**src/rtl/uart.sv**
```systemverilog
// uart: full-duplex async serial transceiver with configurable frame format and RX error flags.
// Optional RTS/CTS hardware flow control is enabled by defining UART_FLOW_CTRL_EN.
module uart #(
   parameter int DATA_WIDTH = 8,
   parameter int STOP_WIDTH = 1,
   parameter int PARITY     = 0,
   parameter int BAUD_DIV   = 868
) (
   input  logic                  clk,
   input  logic                  resetn,
   input  logic [DATA_WIDTH-1:0] tx_data,
   input  logic                  tx_valid,
   output logic                  tx_ready,
   output logic [DATA_WIDTH-1:0] rx_data,
   output logic                  rx_valid,
   input  logic                  rx_ready,
   output logic                  rx_parity_err,
   output logic                  rx_frame_err,
   output logic                  rx_overrun,
   output logic                  txd,
   input  logic                  rxd,
   output logic                  rts,
   input  logic                  cts
);

   localparam int            BW        = $clog2(BAUD_DIV);
   localparam logic [BW-1:0] BAUD_LAST = BW'(BAUD_DIV - 1);
   // Start-bit recheck lands so the registered result appears exactly half a bit in.
   localparam logic [BW-1:0] BAUD_MID  = BW'(BAUD_DIV / 2 - 2);
   localparam logic [3:0]    DATA_LAST = 4'(DATA_WIDTH - 1);
   localparam logic [3:0]    STOP_LAST = 4'(STOP_WIDTH - 1);
   localparam logic          PAR_ODD   = (PARITY == 1);

   typedef enum logic [2:0] {
      TX_IDLE   = 3'd0,
      TX_START  = 3'd1,
      TX_DATA   = 3'd2,
      TX_PARITY = 3'd3,
      TX_STOP   = 3'd4
   } tx_state_e;

   typedef enum logic [2:0] {
      RX_IDLE   = 3'd0,
      RX_START  = 3'd1,
      RX_DATA   = 3'd2,
      RX_PARITY = 3'd3,
      RX_STOP   = 3'd4
   } rx_state_e;

   function automatic logic parity_bit(input logic [DATA_WIDTH-1:0] d);
      if (PAR_ODD) begin
         return ~(^d);
      end else begin
         return ^d;
      end
   endfunction

   tx_state_e             tx_state_q, tx_state_d;
   logic [BW-1:0]         tx_baud_q, tx_baud_d;
   logic [3:0]            tx_bit_q, tx_bit_d;
   logic [DATA_WIDTH-1:0] tx_shift_q, tx_shift_d;
   logic                  tx_par_q, tx_par_d;
   logic                  txd_q, txd_d;
   logic                  tx_ready_s;
   logic                  tx_bit_end_s;

   rx_state_e             rx_state_q, rx_state_d;
   logic [1:0]            rx_sync_q, rx_sync_d;
   logic                  rx_prev_q, rx_prev_d;
   logic [BW-1:0]         rx_baud_q, rx_baud_d;
   logic [3:0]            rx_bit_q, rx_bit_d;
   logic [DATA_WIDTH-1:0] rx_shift_q, rx_shift_d;
   logic                  rx_perr_q, rx_perr_d;
   logic                  rx_ferr_q, rx_ferr_d;
   logic [DATA_WIDTH-1:0] rx_data_q, rx_data_d;
   logic                  rx_valid_q, rx_valid_d;
   logic                  rx_perr_out_q, rx_perr_out_d;
   logic                  rx_ferr_out_q, rx_ferr_out_d;
   logic                  rx_overrun_q, rx_overrun_d;
   logic                  rx_s;
   logic                  rx_bit_end_s;
   logic                  rx_done_s;

`ifdef UART_FLOW_CTRL_EN
   logic [1:0] cts_sync_q, cts_sync_d;

   always_comb begin
      cts_sync_d = {cts_sync_q[0], cts};
   end

   // Reset to "peer ready" so tx_ready comes out of reset high.
   always_ff @(posedge clk or negedge resetn) begin
      if (!resetn) begin
         cts_sync_q <= 2'b11;
      end else begin
         cts_sync_q <= cts_sync_d;
      end
   end

   assign tx_ready_s = (tx_state_q == TX_IDLE) && cts_sync_q[1];
   assign rts        = ~rx_valid_q;
`else
   logic unused_cts_s;
   assign unused_cts_s = cts;
   assign tx_ready_s   = (tx_state_q == TX_IDLE);
   assign rts          = 1'b1;
`endif

   assign tx_bit_end_s = (tx_baud_q == BAUD_LAST);

   // TX sequencing: txd is registered alongside the state so each bit is glitch-free.
   always_comb begin
      tx_state_d = tx_state_q;
      tx_baud_d  = tx_baud_q + 1'b1;
      tx_bit_d   = tx_bit_q;
      tx_shift_d = tx_shift_q;
      tx_par_d   = tx_par_q;
      txd_d      = txd_q;
      case (tx_state_q)
         TX_IDLE: begin
            tx_baud_d = '0;
            tx_bit_d  = 4'd0;
            if (tx_valid && tx_ready_s) begin
               tx_state_d = TX_START;
               tx_shift_d = tx_data;
               tx_par_d   = parity_bit(tx_data);
               txd_d      = 1'b0;
            end else begin
               txd_d = 1'b1;
            end
         end
         TX_START: begin
            if (tx_bit_end_s) begin
               tx_state_d = TX_DATA;
               tx_baud_d  = '0;
               tx_bit_d   = 4'd0;
               txd_d      = tx_shift_q[0];
            end else begin
               txd_d = 1'b0;
            end
         end
         TX_DATA: begin
            if (tx_bit_end_s) begin
               tx_baud_d = '0;
               if (tx_bit_q == DATA_LAST) begin
                  tx_bit_d = 4'd0;
                  if (PARITY != 0) begin
                     tx_state_d = TX_PARITY;
                     txd_d      = tx_par_q;
                  end else begin
                     tx_state_d = TX_STOP;
                     txd_d      = 1'b1;
                  end
               end else begin
                  tx_bit_d   = tx_bit_q + 4'd1;
                  tx_shift_d = {1'b0, tx_shift_q[DATA_WIDTH-1:1]};
                  txd_d      = tx_shift_q[1];
               end
            end else begin
               txd_d = txd_q;
            end
         end
         TX_PARITY: begin
            if (tx_bit_end_s) begin
               tx_state_d = TX_STOP;
               tx_baud_d  = '0;
               tx_bit_d   = 4'd0;
               txd_d      = 1'b1;
            end else begin
               txd_d = tx_par_q;
            end
         end
         TX_STOP: begin
            txd_d = 1'b1;
            if (tx_bit_end_s) begin
               tx_baud_d = '0;
               if (tx_bit_q == STOP_LAST) begin
                  tx_state_d = TX_IDLE;
               end else begin
                  tx_bit_d = tx_bit_q + 4'd1;
               end
            end else begin
               tx_bit_d = tx_bit_q;
            end
         end
         default: begin
            tx_state_d = TX_IDLE;
            tx_baud_d  = '0;
            txd_d      = 1'b1;
         end
      endcase
   end

   assign rx_s         = rx_sync_q[1];
   assign rx_bit_end_s = (rx_baud_q == BAUD_LAST);

   // RX sampling and the one-word output register with overrun detection.
   always_comb begin
      rx_sync_d     = {rx_sync_q[0], rxd};
      rx_prev_d     = rx_s;
      rx_state_d    = rx_state_q;
      rx_baud_d     = rx_baud_q + 1'b1;
      rx_bit_d      = rx_bit_q;
      rx_shift_d    = rx_shift_q;
      rx_perr_d     = rx_perr_q;
      rx_ferr_d     = rx_ferr_q;
      rx_data_d     = rx_data_q;
      rx_valid_d    = rx_valid_q;
      rx_perr_out_d = rx_perr_out_q;
      rx_ferr_out_d = rx_ferr_out_q;
      rx_overrun_d  = 1'b0;
      rx_done_s     = 1'b0;
      case (rx_state_q)
         RX_IDLE: begin
            rx_baud_d = '0;
            rx_bit_d  = 4'd0;
            rx_perr_d = 1'b0;
            rx_ferr_d = 1'b0;
            if (rx_prev_q && !rx_s) begin
               rx_state_d = RX_START;
            end else begin
               rx_state_d = RX_IDLE;
            end
         end
         RX_START: begin
            if (rx_baud_q == BAUD_MID) begin
               rx_baud_d = '0;
               if (rx_s) begin
                  rx_state_d = RX_IDLE;
               end else begin
                  rx_state_d = RX_DATA;
               end
            end else begin
               rx_state_d = RX_START;
            end
         end
         RX_DATA: begin
            if (rx_bit_end_s) begin
               rx_baud_d  = '0;
               rx_shift_d = {rx_s, rx_shift_q[DATA_WIDTH-1:1]};
               if (rx_bit_q == DATA_LAST) begin
                  rx_bit_d   = 4'd0;
                  rx_state_d = (PARITY != 0) ? RX_PARITY : RX_STOP;
               end else begin
                  rx_bit_d = rx_bit_q + 4'd1;
               end
            end else begin
               rx_shift_d = rx_shift_q;
            end
         end
         RX_PARITY: begin
            if (rx_bit_end_s) begin
               rx_baud_d  = '0;
               rx_perr_d  = (^rx_shift_q) ^ rx_s ^ PAR_ODD;
               rx_state_d = RX_STOP;
            end else begin
               rx_perr_d = rx_perr_q;
            end
         end
         RX_STOP: begin
            if (rx_bit_end_s) begin
               rx_baud_d = '0;
               rx_ferr_d = rx_ferr_q | ~rx_s;
               if (rx_bit_q == STOP_LAST) begin
                  rx_done_s  = 1'b1;
                  rx_state_d = RX_IDLE;
               end else begin
                  rx_bit_d = rx_bit_q + 4'd1;
               end
            end else begin
               rx_ferr_d = rx_ferr_q;
            end
         end
         default: begin
            rx_state_d = RX_IDLE;
            rx_baud_d  = '0;
         end
      endcase

      if (rx_valid_q && rx_ready) begin
         rx_valid_d = 1'b0;
      end else begin
         rx_valid_d = rx_valid_q;
      end

      if (rx_done_s) begin
         if (rx_valid_q && !rx_ready) begin
            rx_overrun_d = 1'b1;
         end else begin
            rx_data_d     = rx_shift_q;
            rx_perr_out_d = rx_perr_q;
            rx_ferr_out_d = rx_ferr_q | ~rx_s;
            rx_valid_d    = 1'b1;
         end
      end else begin
         rx_overrun_d = 1'b0;
      end
   end

   // State registers; line idles at MARK and synchronisers at 1 so reset never looks like a start bit.
   always_ff @(posedge clk or negedge resetn) begin
      if (!resetn) begin
         tx_state_q    <= TX_IDLE;
         tx_baud_q     <= '0;
         tx_bit_q      <= 4'd0;
         tx_shift_q    <= '0;
         tx_par_q      <= 1'b0;
         txd_q         <= 1'b1;
         rx_state_q    <= RX_IDLE;
         rx_sync_q     <= 2'b11;
         rx_prev_q     <= 1'b1;
         rx_baud_q     <= '0;
         rx_bit_q      <= 4'd0;
         rx_shift_q    <= '0;
         rx_perr_q     <= 1'b0;
         rx_ferr_q     <= 1'b0;
         rx_data_q     <= '0;
         rx_valid_q    <= 1'b0;
         rx_perr_out_q <= 1'b0;
         rx_ferr_out_q <= 1'b0;
         rx_overrun_q  <= 1'b0;
      end else begin
         tx_state_q    <= tx_state_d;
         tx_baud_q     <= tx_baud_d;
         tx_bit_q      <= tx_bit_d;
         tx_shift_q    <= tx_shift_d;
         tx_par_q      <= tx_par_d;
         txd_q         <= txd_d;
         rx_state_q    <= rx_state_d;
         rx_sync_q     <= rx_sync_d;
         rx_prev_q     <= rx_prev_d;
         rx_baud_q     <= rx_baud_d;
         rx_bit_q      <= rx_bit_d;
         rx_shift_q    <= rx_shift_d;
         rx_perr_q     <= rx_perr_d;
         rx_ferr_q     <= rx_ferr_d;
         rx_data_q     <= rx_data_d;
         rx_valid_q    <= rx_valid_d;
         rx_perr_out_q <= rx_perr_out_d;
         rx_ferr_out_q <= rx_ferr_out_d;
         rx_overrun_q  <= rx_overrun_d;
      end
   end

   assign tx_ready      = tx_ready_s;
   assign txd           = txd_q;
   assign rx_data       = rx_data_q;
   assign rx_valid      = rx_valid_q;
   assign rx_parity_err = rx_perr_out_q;
   assign rx_frame_err  = rx_ferr_out_q;
   assign rx_overrun    = rx_overrun_q;

endmodule

```
**config.mk**
```make
export PLATFORM = ihp-sg13g2
export DESIGN_NAME = uart
export DESIGN_NICKNAME = d
export VERILOG_FILES = /design/src/rtl/uart.sv
export SDC_FILE = /design/constraint.sdc
export NUM_CORES = 1
export LEC_CHECK = 0
export BUFFER_PORTS_ARGS = -buffer_cell sg13g2_buf_2
export CORE_MARGIN = 24
export CORE_UTILIZATION = 39
export CTS_CLUSTER_SIZE = 5
export DETAILED_ROUTE_END_ITERATION = 10
export MAX_ROUTING_LAYER = Metal4
export SYNTH_ARGS = -nofsm -noshare
export SYNTH_HDL_FRONTEND = slang
export SYNTH_SLANG_ARGS = --single-unit
```
**constraint.sdc**
```tcl
create_clock -name clk -period 2.25 [get_ports clk]
set_input_delay 0.225 -clock clk [delete_from_list [all_inputs] [get_ports clk]]
set_output_delay 0.225 -clock clk [all_outputs]
set_load 0.05 [all_outputs]
```
# Word-level counts from Yosys, hierarchy flattened
# Cells that the tools add are included.
[op_classes] addsub=4 eq_ne=29 muxes=55 bitwise_logic=4 n_reduce_logical=30
[ops] op="2-to-1 mux 10 bit" n=4
[ops] op="2-to-1 mux 3 bit" n=13
[ops] op="2-to-1 mux 4 bit" n=9
[ops] op="one-hot mux 3 bit (5 select lines)" n=2
[ops] op="!= test 2 bit, second input constant" n=14
[ops] op="2-to-1 mux 8 bit" n=3
[ops] op="adder 10 x 1 -> 10 bit, second input constant" n=2
[ops] op="== test 10 bit, second input constant" n=2
[ops] op="one-hot mux 10 bit (2 select lines)" n=1
[ops] op="2-to-1 mux 1 bit" n=16
[ops] op="one-hot mux 4 bit (4 select lines)" n=1
[ops] op="one-hot mux 8 bit (2 select lines)" n=1
[ops] op="parity 8 bit" n=2
[ops] op="== test 3 x 2 -> 1 bit, second input constant" n=4
[ops] op="one-hot mux 4 bit (3 select lines)" n=1
[ops] op="== test 10 x 9 -> 1 bit, second input constant" n=1
[ops] op="AND reduction 2 bit" n=5
[ops] op="AND reduction 5 bit" n=2
[ops] op="adder 4 x 1 -> 4 bit, second input constant" n=2
[ops] op="== test 4 x 3 -> 1 bit, second input constant" n=2
[ops] op="logical NOT 4 bit" n=2
[ops] op="AND reduction 4 bit" n=2
[ops] op="AND reduction 7 bit" n=1
[ops] op="== test 3 x 1 -> 1 bit, second input constant" n=2
[ops] op="17 further kinds" n=28
[word_totals] regBits=69 input_bits=14 output_inout_bits=15 word_cells=141

# Longest topological paths before layout
# Gate-level depths: netlist of the first run.
[depth] word_depth=5 mapped_depth=8 depth_no_buf=6

# Least setup slack after synthesis of the first run
# OpenSTA, ideal clock, no wires.
[synth_timing] kind="register to register" startpoint="register tx_state_q[1]" endpoint="register tx_bit_q[1]" setup_ns=0.123 arrival_time_ns=1.249 required_ns=2.127 setup_slack_ns=0.878 stages_incl_launch_ff=6 n_path_buf=1 synth_period_minus_slack_ns=1.372 cell_sequence="dfrbpq_1 buf_2 nor3_1 nor3_1 o21ai_1 o21ai_1"
[synth_via] elab_cells_between_ends=13 cone_classes="eq/ne (8); mux (1); reduce/logical (4)"
[synth_lines] item="start, declared" line="58" text="tx_state_e tx_state_q, tx_state_d;"
[synth_lines] item="start signal, assigned" line="323" text="tx_state_q <= tx_state_d;"
[synth_lines] item="logical NOT 3 bit (*)"
[synth_lines] item="named net tx_ready" line="13" text="output logic tx_ready,"
[synth_lines] item="nonzero test 4 bit (no source line)"
[synth_lines] item="AND reduction 5 bit (no source line)"
[synth_lines] item="end signal, assigned" line="325" text="tx_bit_q <= tx_bit_d;"
[synth_lines] item="end, declared" line="60" text="logic [3:0] tx_bit_q, tx_bit_d;"
# Mark *: on every way through the listed nets, which the timed path passes. The rest lies on a longest branch.
# A chain may end at the register's enable or synchronous reset.

# Final worst setup path of the first run
[layout_timing] startpoint="register tx_bit_q[0]" endpoint="register tx_shift_q[3]"
[layout_via] elab_chain_len=3
[layout_rtl] item="== test 4 x 3 -> 1 bit" line="145" text="if (tx_bit_q == DATA_LAST) begin"
[layout_rtl] item="!= test 2 bit (no source line)"
[layout_rtl] item="AND reduction 4 bit (no source line)"
[layout_rtl] item="end signal, assigned" line="326" text="tx_shift_q <= tx_shift_d;"
[layout_rtl] item="end, declared" line="61" text="logic [DATA_WIDTH-1:0] tx_shift_q, tx_shift_d;"
# No other way between the ends.

==> results of run 1 <==
==> power by group <==
| group | internal [W] | switching [W] |
|---|---|---|
| Clock | 0.000550 | 0.000346 |
| Sequential | 0.00170 | 0.0000335 |
| Combinational | 0.0000650 | 0.0000656 |
==> stage by stage <==
step	cells	hold slack, ps	cell area (sq um)	setup WS, ps	utilization (%)
final	407	100.9	7056	745.7	46.03
after global routing	407	77.06	7056	608.4	46.03
after detailed placement	378	187.0	6588	745.7	42.98
after CTS	406	3.141	7040	739.7	45.93
after floorplan	342	183.6	6298	877.8	-
after global placement	378	184.7	6588	775.9	42.98
==> worst reg2reg max path, stage by stage (launching register included) <==
cell and delay, ps:
dfrbpq_1 250, nand3_1 200, o21ai_1 190, nor2_2 60, o21ai_1 430, mux2_1 260
==> worst max path at each step <==
stage	cells after the start	to	slack, ps
after CTS	5	tx_shift_q[3]	740
final	5	tx_shift_q[3]	750
after floorplan	5	tx_bit_q[1]	880
after global routing	5	tx_shift_q[6]	610
after detailed placement	5	tx_shift_q[7]	750
after global placement	5	tx_shift_q[7]	780
==> flip-flops by register name, indices dropped and copies added (netlist names) <==
name,cells
rx_baud_q,10
rx_bit_q,4
rx_data,8
rx_ferr_q,1
rx_frame_err,1
rx_overrun,1
rx_parity_err,1
rx_perr_q,1
rx_prev_q,1
rx_shift_q,8
rx_state_q,3
rx_sync_q,2
rx_valid,1
tx_baud_q,10
tx_bit_q,4
tx_par_q,1
tx_shift_q,8
tx_state_q,3
txd,1
==> area by class of cell <==
cell class,count,area [sq um],area share (%)
multi-input cells,249,2743,38.88
inverters,13,72.58,1.029
clock inverters,11,59.88,0.8485
tie cells,1,7.258,0.1029
clock buffers,17,391.9,5.554
repair buffers,47,401.0,5.683
flip-flops and latches,69,3380,47.90
==> kinds of logic (layout without fill, tap and decap cells) <==
group,count (synthesis),count (layout),share of synthesized area (%)
other,1,1,0.1152
and+or+nand+nor,130,130,18.32
AOI/OAI and AO/OA,52,52,7.947
muxes,32,32,9.220
buffers and inverters,23,88,2.651
DFF,69,69,53.68
xor gates and xnor gates,35,35,8.067
==> synthesized netlist by cell type (2+ instances only) <==
cell type   n  share of area, %
mux2_1     32               9.2
nor2_1     39               4.5
nand2_1    22               2.5
nor4_1      4              0.69
or2_1       4              0.58
or3_1       2              0.40
nand3b_1    4              0.81
nand3_1    10               1.4
nand4_1     9               1.6
and2_1      8               1.2
a22oi_1     8               1.4
nor2b_1     4              0.58
xnor2_1    24               5.5
nand2b_1    8               1.2
a21o_1      4              0.81
o21ai_1    25               3.6
a21oi_1    15               2.2
or4_1       2              0.46
buf_4       2              0.46
buf_2       4              0.58
dfrbpq_1   69                54
xor2_1     11               2.5
inv_1      12               1.0
buf_1       4              0.46
nor3_2      2              0.52
nor3_1      7               1.0
==> layout by cell type (no fill, tap or decap), drive strengths merged, types with 8 or more instances in the layout <==
master	instances
o21ai	25
nand2	23
mux2	32
buf	63
inv	24
nor3	9
nand4	9
nor2	40
nand3	10
a21oi	15
xor2	11
dfrbpq	69
a22oi	8
nand2b	8
and2	9
xnor2	24
==> routing by layer <==
| layer | vias to the layer above | wire length [um] |
|---|---|---|
| Metal1 | 1347 | - |
| Metal2 | 1120 | 4909 |
| Metal3 | 30 | 4295 |
| Metal4 | 0 | 112 |
| Metal5 | - | 0 |
==> what timing repair did <==
action / in CTS / in global routing
hold buffers: 0 / 1
endpoints found under the hold margin: 0 / 1
resized for setup: 0 / 0
==> impl_metrics.py, run 1 <==
metrics = {
    "outcome": {
        "outcome": "finished with violations",
        "violations": "max-fanout violations",
    },
    "floorplan": {
        "fp-row-count": 32,
        "die_w_um": 175.1,
        "die-area_sq_um": 30650,
        "initial_core_util_pct": 41.09,
        "die_y_um": 175.1,
        "taps": 0,
        "io_pins": 29,
        "core_area_sq_um": 15330,
    },
    "cts": {
        "numCtsBuffers": 17,
        "cts_tree": "built",
        "clockBufferDepth": 2,
        "htreeDepth": 4,
        "cts_num_sinks": 69,
        "root_buffer": "buf_4",
        "clk_latency_ps": 330,
        "cts_setup_buffers": 0,
        "cts.clk_slew.worst_paths_ps": 30,
    },
    "final_layout": {
        "area_growth_syn_to_layout_pct": 12.04,
        "fillers": 890,
        "diodes": 0,
        "drive_gt1_share_pct": 12.53,
        "nNetsFinal": 412,
    },
    "hold_path": {
        "hold_depth": 3,
        "min_path_type": "in -> reg",
        "hold_path_end": "rx_overrun",
        "min-delay-start": "rx_ready",
    },
    "timing": {
        "rsz0062_at_grt": "no",
        "setup_viol": 0,
        "fmax_mhz": 664.8,
        "drv_fanout": 1,
        "setup_tns_ps": 0,
        "tightest_slew_ps": 538.6,
        "relSlewSlack_pct": 78.52,
        "drv_slew": 0,
        "hold_viol_final": 0,
        "finalCritPeriodShare_pct": 66.86,
        "fin_crit_ps": 1504,
        "finClkSkew_ps": 4.367,
    },
    "flow_run": {
        "cap_violations": 0,
    },
    "worst_setup_path": {
        "r2r-start": "tx_bit_q[0]",
        "critPathArrivalTime_ps": 1720,
        "startpoint": "tx_bit_q[0]",
        "reg2reg_to": "tx_shift_q[3]",
        "slowest_stage": "o21ai_1",
        "path_cells": "nand3_1 -> o21ai_1 -> nor2_2 -> o21ai_1 -> mux2_1",
        "cpMostUsedCell": "o21ai_1",
        "critical_path.top_delay_family": "compound AO/OA/AOI/OAI gates",
        "path_class": "reg -> reg",
        "max_stage_delay_ps": 430,
        "crit_required_ps": 2460,
        "r2r_slack_ps": 750,
        "reg2reg_depth": 5,
        "worst-path-max-fanout": 8,
        "cp_num_buf_inv": 0,
        "startpoint_type": "flip-flop",
        "cp-end-kind": "flip-flop",
    },
    "route": {
        "post_drt_wl_per_cell_um": 22.89,
        "via_count": 2497,
        "via_per_inst": 6.135,
        "wl_mm": 9.317,
        "drt_iter0_markers": 108,
        "drtPass1Iterations": 4,
        "drc": 0,
        "drtAntennaViolNets": 0,
    },
    "pwr": {
        "p_leak_nw": 556.6,
        "power_density_nw_per_um2": 391.4,
        "ir_worst_vdd_mv": 6.629,
        "power_w": 0.002762,
    },
    "place": {
        "hpwl_mm": 6.892,
        "portBuffers": 26,
        "place.gp.congestion": 0.5978,
    },
    "logic_synthesis": {
        "syn_avg_cell_area_sq_um": 18.41,
        "synth_cell_types": 33,
        "yosysWarnings": 1,
        "postSynthCellCount": 342,
        "synth_nets": 356,
        "synth.yosys.seq_area_share_pct": 53.68,
        "ys_ff_latch": 69,
        "synth_flop_cell": "dfrbpq_1",
        "synth_area_sq_um": 6298,
    },
    "grt": {
        "grt_use_total_pct": 5.970,
        "grt_util_metal2_pct": 10.41,
        "grt_max_degree": 17,
        "grt_overflow": 0,
        "use_metal3_pct": 7.165,
        "grt.metal4_usage_pct": 0,
        "top_usage_layer": "Metal2",
        "antenna_found_initial": 0,
        "grt_pass1_vias": 2575,
        "grt_pass1_wl_mm": 15.39,
    },
}
No activity file was read; power rests on OpenSTA's default activity.
==> run 2, diff against run 1 <==
Settings changed: ABC_AREA set to 1.
Clock period 2.25 ns to 1.26 ns, I/O delays scaled along.
==> impl_metrics.py, run 2 <==
metrics = {
    "worst_setup_path": {
        "path_class": "reg -> reg",
        "crit_required_ps": 1480,
        "cp_num_buf_inv": 2,
        "cpMostUsedCell": "nand2_2",
        "reg2reg_depth": 8,
        "path_cells": "inv_2 -> nand2_1 -> nor3_2 -> nand2_2 -> nor2_2 -> nand2_2 -> buf_1 -> mux2_1",
        "startpoint_type": "flip-flop",
        "critical_path_depth": 8,
        "critPathArrivalTime_ps": 1390,
        "worst-path-max-fanout": 6,
        "max_stage_delay_ps": 180,
        "cp-end-kind": "flip-flop",
        "slowest_stage": "dfrbpq_1",
        "critical_path.top_delay_family": "simple AND/OR/NAND/NOR gates",
    },
    "grt": {
        "grt_pass1_vias": 2862,
        "grt_pass1_wl_mm": 16.46,
        "antenna_found_initial": 0,
        "grt_max_degree": 17,
        "grt_use_total_pct": 6.344,
        "grt_overflow": 0,
    },
    "logic_synthesis": {
        "synth_cell_types": 31,
        "synth-xor-area-share_pct": 4.072,
        "synth_top_area_share_pct": 52.69,
        "synth-simple-area-share_pct": 27.55,
        "syn_avg_cell_area_sq_um": 15.28,
        "synth_compound_area_share_pct": 8.173,
        "synth_area_sq_um": 6416,
        "yosys-top-cells-area": "dfrbpq_1 53%, nand2_1 8.7%, o21ai_1 5.1%, nor2_1 4.6%, inv_1 4.4%",
        "synth_comb_area_leader": "simple AND/OR/NAND/NOR gates",
        "synth_most_common_cell": "nand2_1",
        "synth_nets": 434,
        "synthMuxAreaShare_pct": 0.2828,
        "synth_top_area_cell": "dfrbpq_1",
        "yosysWarnings": 1,
        "postSynthCellCount": 420,
        "synth_flop_cell": "dfrbpq_1",
        "synth.yosys.seq_area_share_pct": 52.69,
        "ys_ff_latch": 69,
        "synth_common_cells": "77 x nand2_1, 69 x dfrbpq_1, 52 x inv_1",
    },
    "place": {
        "place.gp.congestion": 0.6124,
        "portBuffers": 26,
        "hpwl_mm": 7.332,
        "placed_cells": 463,
        "pre_cts_ws_ps": 50.65,
    },
    "route": {
        "drtAntennaViolNets": 0,
        "drc": 0,
        "drtPass1Iterations": 4,
        "drt_iter0_markers": 133,
        "wl_mm": 9.748,
        "via_count": 2789,
        "post_drt_wl_per_cell_um": 19.30,
        "via_per_inst": 5.523,
    },
    "floorplan": {
        "initial_core_util_pct": 40.13,
        "die-area_sq_um": 31070,
        "core_area_sq_um": 15990,
        "taps": 0,
        "die_w_um": 176.3,
        "die_y_um": 176.3,
        "io_pins": 29,
        "fp-row-count": 33,
    },
    "pwr": {
        "power_w": 0.006321,
        "ir_worst_vdd_mv": 12.48,
        "power_density_nw_per_um2": 857.6,
        "p_leak_nw": 575.3,
    },
    "final_layout": {
        "instances_no_fill": 505,
        "diodes": 0,
        "area_growth_syn_to_layout_pct": 14.88,
        "layout_commonest_cell": "nand2_1",
        "drive_gt1_share_pct": 18.61,
        "final_cell_mix": "75 x nand2_1, 69 x dfrbpq_1, 63 x inv_1",
        "nNetsFinal": 510,
        "fin_util_pct": 46.10,
        "reg_top3": "rx_baud_q (10), tx_baud_q (10)",
    },
    "cts": {
        "clockBufferDepth": 2,
        "root_buffer": "buf_4",
        "cts.clk_slew.worst_paths_ps": 30,
        "cts_num_sinks": 69,
        "cts_tree": "built",
        "numCtsBuffers": 17,
        "clk_latency_ps": 330,
        "htreeDepth": 4,
    },
    "timing": {
        "relSlewSlack_pct": 89.95,
        "fmax_mhz": 852.8,
        "hold_viol_final": 0,
        "setup_tns_ps": 0,
        "setup_ws_ps": 87.36,
        "tightest_slew_ps": 252.1,
        "fin_crit_ps": 1173,
        "drv_fanout": 1,
        "finClkSkew_ps": 5.079,
        "setup_viol": 0,
        "drv_slew": 0,
        "finalCritPeriodShare_pct": 93.07,
        "rsz0062_at_grt": "yes",
    },
    "outcome": {
        "violations": "max-fanout violations",
        "outcome": "finished with violations",
    },
    "flow_run": {
        "cap_violations": 0,
    },
    "hold_path": {
        "min_path_type": "in -> reg",
        "hold_depth": 4,
    },
}
-- run 2: cell count changes in the layout (fill, tap and decap cells not counted), sizes merged, moves of 7 or more --
cell and delta:
mux2 -31, nand3 +11, and2 -8, nor2 +8
o21ai +11, inv +47, nand4 -7, xnor2 -8
a22oi -7, xor2 -9, nand2 +67, nor3 +16
buf +14
-- run 2: area by class of cell --
class / instances / area [sq um]
clock buffer: 17 / 391.9
sequential: 69 / 3380
clock inverter: 11 / 59.88
inverter: 60 / 341.1
tie: 1 / 7.258
multi-input combinational: 283 / 2589
timing repair buffer: 64 / 600.6
fill: 951 / 8617
-- run 2: timing repair --
action	4_1_cts	5_1_grt
setup endpoints to repair	0	18
setup buffers	0	10
gates resized for setup	0	8
hold endpoints to repair	2	2
hold buffers	2	2
-- run 2: cells by family after synthesis --
logic type                after synthesis
other                                   1
and+or+nand+nor                       207
AOI/OAI and AO/OA                      57
xor gates and xnor gates               18
muxes                                   1
DFF                                    69
buffers and inverters                  67
-- run 2: tightest hold or removal path, stage by stage --
cell	delay, ps
buf_2	60
nor2b_1	70
nand2_1	40
o21ai_1	40
-- run 2: stage by stage --
stage,area (sq um),hold WS [ps]
2_1_floorplan,6416,176.8
3_3_place_gp,6739,187.2
3_5_place_dp,6739,184.2
4_1_cts,7223,0.3983
5_1_grt,7370,21.53
6_report,7370,35.51
-- run 2: layer usage --
metal / track usage [%] / wire length (um)
Metal4: 0 / 112
Metal5: - / 0
Metal2: 11.41 / 5402
Metal3: 7.330 / 4233
-- run 2: power by group --
part           switching, W  internal, W  total (W)
Clock              0.000620     0.000982    0.00160
Sequential         0.000121      0.00343    0.00355
Combinational      0.000763     0.000404    0.00117
Total               0.00150      0.00482    0.00632
-- run 2: final timing paths --
kind,from,endpoint,slack [ps]
worst max-delay path,rx_baud_q[2],rx_data[0],90
worst min-delay path,tx_data[7],tx_shift_q[7],40
worst max register to register,rx_baud_q[2],rx_data[0],90
worst min register to register,rx_sync_q[0],rx_sync_q[1],190
max in group asynchronous,resetn,tx_baud_q[4],840
min in group asynchronous,resetn,tx_shift_q[3],50
==> run 3, diff against run 2 <==
Settings changed: REMOVE_ABC_BUFFERS set to 1.
==> impl_metrics.py, run 3 (same netlist as run 2, synthesis figures left out) <==
metrics = {
    "flow_run": {
        "cap_violations": 0,
    },
    "floorplan": {
        "initial_core_util_pct": 40.13,
        "io_pins": 29,
        "fp-row-count": 33,
        "core_area_sq_um": 15990,
        "die-area_sq_um": 31070,
        "die_y_um": 176.3,
        "die_w_um": 176.3,
        "taps": 0,
    },
    "cts": {
        "numCtsBuffers": 17,
        "htreeDepth": 4,
        "clockBufferDepth": 2,
        "root_buffer": "buf_4",
        "cts_tree": "built",
        "cts_num_sinks": 69,
        "clk_latency_ps": 330,
        "cts.clk_slew.worst_paths_ps": 30,
    },
    "place": {
        "place.gp.congestion": 0.6130,
        "hpwl_mm": 7.586,
        "portBuffers": 26,
        "placed_cells": 471,
    },
    "final_layout": {
        "drive_gt1_share_pct": 16.67,
        "layout_commonest_cell": "nand2_1",
        "final_cell_mix": "77 x nand2_1, 69 x dfrbpq_1, 63 x inv_1",
        "regArea_sq_um": 3380,
        "area_growth_syn_to_layout_pct": 13.60,
        "fillers": 980,
        "nNetsFinal": 509,
        "fin_util_pct": 45.59,
        "diodes": 0,
        "instances_no_fill": 504,
        "multi_input_area_sq_um": 2571,
        "reg_top3": "rx_baud_q (10), tx_baud_q (10)",
    },
    "route": {
        "drt_iter0_markers": 105,
        "via_per_inst": 5.560,
        "drtPass1Iterations": 4,
        "metal2Wirelength_mm": 5.296,
        "drc": 0,
        "via_count": 2802,
        "drtAntennaViolNets": 0,
        "dr_wl_metal4_um": 232,
        "metal3_wirelength_mm": 4.405,
        "wl_mm": 9.935,
        "post_drt_wl_per_cell_um": 19.71,
    },
    "worst_setup_path": {
        "cp-end-kind": "flip-flop",
        "path_class": "reg -> reg",
        "crit_required_ps": 1470,
        "critPathArrivalTime_ps": 1370,
        "startpoint_type": "flip-flop",
        "worst-path-max-fanout": 5,
    },
    "grt": {
        "antenna_found_initial": 0,
        "grt_use_total_pct": 6.304,
        "grt_pass1_wl_mm": 16.50,
        "grt_overflow": 0,
        "grt_max_degree": 17,
        "grt_pass1_vias": 2858,
    },
    "timing": {
        "fin_crit_ps": 1155,
        "hold_viol_final": 0,
        "setup_viol": 0,
        "setup_tns_ps": 0,
        "fmax_mhz": 866.0,
        "tightest_slew_ps": 220.0,
        "rsz0062_at_grt": "no",
        "drv_fanout": 1,
        "drv_slew": 0,
        "finalCritPeriodShare_pct": 91.65,
        "hold_slack_ps": 14.27,
        "relSlewSlack_pct": 91.23,
        "finClkSkew_ps": 4.190,
    },
    "pwr": {
        "power_density_nw_per_um2": 867.6,
        "p_leak_nw": 575.7,
        "ir_worst_vdd_mv": 9.022,
    },
    "hold_path": {
        "min_path_type": "in -> reg",
    },
    "outcome": {
        "violations": "max-fanout violations",
        "outcome": "finished with violations",
    },
}
-- run 3: cell types whose count changed in the layout (fill, tap and decap cells not counted), sizes merged --
cell	previous run	this run
buf	77	79
dlygate4sd3	4	1
-- run 3: repair_timing --
item                                    in CTS  in global routing
hold buffers                                 1                  0
setup buffers                                0                  4
resized for setup                            0                  1
hold endpoints to repair                     1                  0
endpoints found under the setup margin       0                  5
-- run 3: layer usage --
metal   share of wire (%)  track usage, %
Metal5                  0               -
Metal4                2.3         0.01450
Metal3                 44           7.521
Metal2                 53           11.02
-- run 3: worst max-delay path: stages, from the launching register on --
cell and delay (ps):
dfrbpq_1 200, nand2_2 90, nor3_2 180, nand2_2 120, nand2_1 90, nand2_1 90
o21ai_1 150, and2_1 110
-- run 3: worst paths after layout --
path / startpoint / end / slack [ps] / depth (start not counted)
min reg2reg: rx_sync_q[0] / rx_sync_q[1] / 190 / 0
min in group asynchronous: resetn / tx_baud_q[0] / 50 / 1
max reg2reg: rx_baud_q[0] / rx_state_q[2] / 110 / 7
max in group asynchronous: resetn / rx_data[5] / 840 / 3
min: tx_valid / tx_state_q[0] / 10 / 3
max: rx_baud_q[0] / rx_state_q[2] / 110 / 7
-- run 3: cell type report --
| class | instances | share of cell area, % |
|---|---|---|
| flip-flops and latches | 69 | 46.38 |
| multi-input cells | 283 | 35.28 |
| repair buffers | 63 | 7.369 |
| clock buffers | 17 | 5.377 |
| inverters | 60 | 4.680 |
| clock inverters | 11 | 0.8215 |
| tie cells | 1 | 0.09958 |
-- run 3: where the power goes --
part | internal [W] | switching [W] | total, W
registers | 0.00343 | 0.000115 | 0.00354
logic | 0.000408 | 0.000778 | 0.00119
clock network | 0.000981 | 0.000612 | 0.00159
total | 0.00482 | 0.00151 | 0.00632
-- run 3: per-stage QoR --
stage | worst slack (ps) | cell area, sq um | power, W
floorplan | -39.72 | 6300 | 0.004387
global placement | 122.5 | 6789 | 0.004702
detailed placement | 103.9 | 6789 | 0.004744
CTS | 86.21 | 7258 | 0.006361
global route | 1.125 | 7288 | 0.006660
finish | 105.3 | 7288 | 0.006324
